===== src/rtl/rename_regfile.sv =====
// Architectural register file with per-register rename state (busy + ROB tag).
// Reads are combinational with a same-cycle commit bypass; x0 is hardwired zero.
module rename_regfile #(
    parameter int NUM_REGS      = 32,
    parameter int REG_ID_BIT    = 5,
    parameter int ROB_WIDTH_BIT = 4,
    parameter int XLEN          = 32,
    parameter int NUM_READ      = 2
) (
    input  logic                              clk_in,
    input  logic                              rst_n_in,
    input  logic                              rdy_in,
    input  logic                              flush_in,
    input  logic                              rename_en,
    input  logic [REG_ID_BIT-1:0]             rename_reg,
    input  logic [ROB_WIDTH_BIT-1:0]          rename_tag,
    input  logic                              commit_en,
    input  logic [REG_ID_BIT-1:0]             commit_reg,
    input  logic [ROB_WIDTH_BIT-1:0]          commit_tag,
    input  logic [XLEN-1:0]                   commit_value,
    input  logic [NUM_READ*REG_ID_BIT-1:0]    rd_reg,
    output logic [NUM_READ-1:0]               rd_busy,
    output logic [NUM_READ*XLEN-1:0]          rd_value,
    output logic [NUM_READ*ROB_WIDTH_BIT-1:0] rd_tag,
    output logic [REG_ID_BIT:0]               busy_count
);

    logic [XLEN-1:0]          regs_q [NUM_REGS];
    logic [XLEN-1:0]          regs_d [NUM_REGS];
    logic [ROB_WIDTH_BIT-1:0] tag_q  [NUM_REGS];
    logic [ROB_WIDTH_BIT-1:0] tag_d  [NUM_REGS];
    logic [NUM_REGS-1:0]      busy_q, busy_d;
    logic [REG_ID_BIT:0]      busy_count_q, busy_count_d;
    logic                     commit_wr, rename_wr;

    assign commit_wr = commit_en && (commit_reg != '0);
    assign rename_wr = rename_en && (rename_reg != '0);

    // Commit is applied before rename so a same-register rename owns busy/tag;
    // flush then overrides all rename state but keeps the committed value.
    always_comb begin
        regs_d = regs_q;
        tag_d  = tag_q;
        busy_d = busy_q;
        if (rdy_in) begin
            if (commit_wr) begin
                regs_d[commit_reg] = commit_value;
                if (tag_q[commit_reg] == commit_tag) begin
                    busy_d[commit_reg] = 1'b0;
                end
            end
            if (rename_wr) begin
                busy_d[rename_reg] = 1'b1;
                tag_d[rename_reg]  = rename_tag;
            end
            if (flush_in) begin
                busy_d = '0;
                for (int unsigned i = 0; i < NUM_REGS; i++) begin
                    tag_d[i] = '0;
                end
            end
        end
        busy_count_d = '0;
        for (int unsigned i = 0; i < NUM_REGS; i++) begin
            busy_count_d = busy_count_d + {{REG_ID_BIT{1'b0}}, busy_d[i]};
        end
    end

    always_ff @(posedge clk_in or negedge rst_n_in) begin
        if (!rst_n_in) begin
            for (int unsigned i = 0; i < NUM_REGS; i++) begin
                regs_q[i] <= '0;
                tag_q[i]  <= '0;
            end
            busy_q       <= '0;
            busy_count_q <= '0;
        end else if (rdy_in) begin
            for (int unsigned i = 0; i < NUM_REGS; i++) begin
                regs_q[i] <= regs_d[i];
                tag_q[i]  <= tag_d[i];
            end
            busy_q       <= busy_d;
            busy_count_q <= busy_count_d;
        end
    end

    always_comb begin
        logic [REG_ID_BIT-1:0] idx;
        rd_busy  = '0;
        rd_value = '0;
        rd_tag   = '0;
        for (int unsigned p = 0; p < NUM_READ; p++) begin
            idx = rd_reg[p*REG_ID_BIT +: REG_ID_BIT];
            if (idx != '0) begin
                if (busy_q[idx] && commit_en && (commit_reg == idx) &&
                    (tag_q[idx] == commit_tag)) begin
                    rd_value[p*XLEN +: XLEN] = commit_value;
                end else if (busy_q[idx]) begin
                    rd_busy[p]                         = 1'b1;
                    rd_tag[p*ROB_WIDTH_BIT +: ROB_WIDTH_BIT] = tag_q[idx];
                end else begin
                    rd_value[p*XLEN +: XLEN] = regs_q[idx];
                end
            end
        end
    end

    assign busy_count = busy_count_q;

endmodule


===== config.mk =====
export PLATFORM = asap7
export DESIGN_NAME = rename_regfile
export DESIGN_NICKNAME = d
export VERILOG_FILES = /design/src/rtl/rename_regfile.sv
export SDC_FILE = /design/constraint.sdc
export NUM_CORES = 2
export LEC_CHECK = 0
export ABC_CLOCK_PERIOD_IN_PS = 1360
export CAP_MARGIN = 20
export CORE_MARGIN = 1
export CORE_UTILIZATION = 60
export CORNER = TC
export CTS_CLUSTER_SIZE = 8
export DETAILED_ROUTE_END_ITERATION = 12
export DONT_BUFFER_PORTS = 1
export GPL_TIMING_DRIVEN = 1
export PLACE_DENSITY = 0.78
export SLEW_MARGIN = 25
export SYNTH_ARGS = -nofsm -noshare
export SYNTH_HDL_FRONTEND = slang
export SYNTH_SLANG_ARGS = --single-unit

===== constraint.sdc =====
# times in ps, capacitances in fF
create_clock -name clk_in -period 1360 [get_ports clk_in]
set_input_delay 272 -clock clk_in [delete_from_list [all_inputs] [get_ports clk_in]]
set_output_delay 272 -clock clk_in [all_outputs]
set_load 0.5 [all_outputs]

==> reports/results.tsv <==
metric	value	unit
DRC	0	
failing checks	slew limit	
initial DRC count	3066	
Design Power	0.00404	W
sequential element share of the synthesized area	39.0	%
ys async rst share	100	%
first-pass GRT wire length	47300	um
top_reg_cell synth	DFFASRHQNx1	
Clock Sinks	1158	
most frequent cells in the layout	AO21x1, OA211x2, DFFASRHQNx1, TIEHIx1, NAND2x1	
worst path required time	1088	ps
worst skew pair latency	117	ps
number of global-route vias before repair	77400	
Core ar.	1870	um^2
via/cell ratio	9.21	
Cell variety after synth	46	
period utilization	95.2	%
Fillers	9195	
Register Area	439	um^2
leading cell type in the layout, fill and taps excluded	AO21x1	
Congestion Overflow GR	0	
Hold Path Class	reg2reg	
Tmin final	1295	ps
Post-Syn Area per Cell	0.127	um^2
global placer's final weighted congestion	0.631	
startpoint types	input pin	
area grow syn2layout	8.66	%
Area contributors post-synth	DFFASRHQNx1, OA211x2, AO21x1, NAND2x1, NOR2x1	
Max Cap Viol	0	
clk slew on worst S/H paths	11	ps
Data arrival, critical path	1023	ps
I/O Buffers	0	
r2r setup slk	284	ps
final setup vio count	0	
post-CTS setup buffer count	0	
Slew headroom	-10.3	%
post-synth top area cell	DFFASRHQNx1	
total track usage	18.6	%
pin count of the biggest net entering global routing	218	
WL final	33000	um
R2R depth	26	
cts hold-fix bufs	0	
worst slew pin tran	353	ps
Max Slew Vio Count	83	
post_cts resized	0	
Final Hold Fails	0	
Leak	862	nW
clock buffer depth	3	
Hold Crit Depth	1	
critical path class	in2out	
row count	160	
antenna cell count	0	
setup TNS	0	ps
status	finished, violations left	
dpl hpwl	18400	um
final core utilization	65.5	%
pwr dens	3300	nW/um^2
final layout net count	9471	
Cells after Synth	8841	
RSZ-0062 raised after global routing	no	
footprint of the multi-input gates	589	um^2
die area	2060	um^2
Critical Path Fanout Max	169	
initial core utilization	60.2	%
number of top-level pins	146	
total CTS buffers	162	
vias	90200	
Pre-antenna DRT Iters	7	
CTS H-tree depth	4	
drt wl/cell	3.37	um
Yosys warning count	1	
DRT antenna net count	0	
Setup crit end kind	output port	
Die X	45.3	um
skew final	10.6	ps
CTS tree	built	
share of cells above drive strength 1	18.2	%
worst ir drop on vdd	0.00290	V
share of the synthesized area in the top cell type	39.0	%
Clock Root Buffer	BUFx16f	
DIE HEIGHT	45.3	um
Yosys reg bits	1158	
highest clock rate	772	MHz
Synth Cell Area	1130	um^2
-- report_power, final --
| group | switching [W] | leakage (nW) | internal (W) | total, W |
|---|---|---|---|---|
| registers | 0.000189 | 216 | 0.00114 | 0.00133 |
| clock network | 0.000468 | 122 | 0.00123 | 0.00170 |
| logic | 0.000477 | 524 | 0.000542 | 0.00102 |
| total | 0.00113 | 862 | 0.00291 | 0.00404 |
-- state kept, by name, summed over array words and instances (netlist names) --
name and flops:
busy_count 6, busy_q 32, regs_q 992, tag_q 128
-- worst max-delay path, cell delays in order --
cell and delay (ps):
BUFx24 71, BUFx24 67, BUFx24 70, BUFx24 57, OA211x2 77, OR3x1 31, OA211x2 36, OR3x1 29
OA211x2 40, AO21x1 25
-- routing by layer --
| layer | track usage, % | up-vias | share of wire [%] | wire (um) |
|---|---|---|---|---|
| M1 | - | 30100 | - | - |
| M2 | 41.4 | 49100 | 27 | 8920 |
| M3 | 38.1 | 9898 | 49 | 16100 |
| M4 | 7.30 | 1014 | 20 | 6660 |
| M5 | 4.72 | 46 | 3.9 | 1300 |
| M6 | 0.104 | 2 | 0.16 | 53 |
| M7 | 0 | - | 0 | 0 |
-- worst paths after layout --
kind / startpoint / end
worst min register to register: tag_q[68] / tag_q[68]
worst max-delay path: rd_reg[0] / rd_value[20]
worst min-delay path: tag_q[68] / tag_q[68]
max in group asynchronous: rst_n_in / regs_q[186]
min in group asynchronous: rst_n_in / regs_q[387]
worst max register to register: tag_q[105] / busy_count[4]
-- cell type report --
cell class              instances  area share [%]
inverters                     682            2.46
flip-flops and latches       1158            35.8
tie cells                    1158            4.14
clock buffers                 168            5.97
clock inverters                 9           0.198
multi-input cells            6090            48.1
well taps                     401           0.955
repair buffers                128            2.33
-- cells by family (layout without fill, tap and decap cells) --
family          Yosys count  count (layout)  share of synthesized area, %
fa+ha+maj                27              27                         0.476
flops                  1158            1158                          39.0
simple gates           3071            3071                          24.0
other cells               1            1158                       0.00388
xor+xnor                 16              16                         0.229
buf+inv                1592             987                          8.77
compound gates         2976            2976                          27.6
-- synthesized netlist by cell type (2+ instances only) --
library cell,n
AO21x1,1406
OA211x2,1161
DFFASRHQNx1,1158
NAND2x1,1138
NOR2x1,1129
BUFx2,834
INVx1,681
OR3x1,511
AND3x1,142
OAI22x1,129
OA21x2,84
AO32x1,79
AND2x2,76
BUFx3,52
OAI21x1,38
AND4x1,28
FAx1,25
OR2x2,25
BUFx6f,18
AO221x1,17
AO33x2,12
AOI21x1,12
XNOR2x2,12
OR5x1,11
AO22x1,8
OA22x2,7
AOI22x1,6
AOI211x1,5
AO31x2,4
BUFx4f,4
OR4x1,4
AO22x2,3
OA33x2,3
XOR2x2,3
AND5x1,2
BUFx12f,2
MAJx2,2
NAND3x1,2
-- metrics by stage --
| step | hold WS [ps] | setup slack, ps | instances | cell area [um^2] |
|---|---|---|---|---|
| CTS | 57.9 | 140 | 9763 | 1210 |
| floorplan | 54.8 | 173 | 9998 | 1180 |
| global route | 58.7 | 82.2 | 9794 | 1220 |
| finish | 58.0 | 65.1 | 9794 | 1220 |
| global placement | 57.5 | 42.6 | 9584 | 1140 |
| detailed placement | 57.2 | 37.0 | 9586 | 1140 |
(Power assumes the default switching activity.)
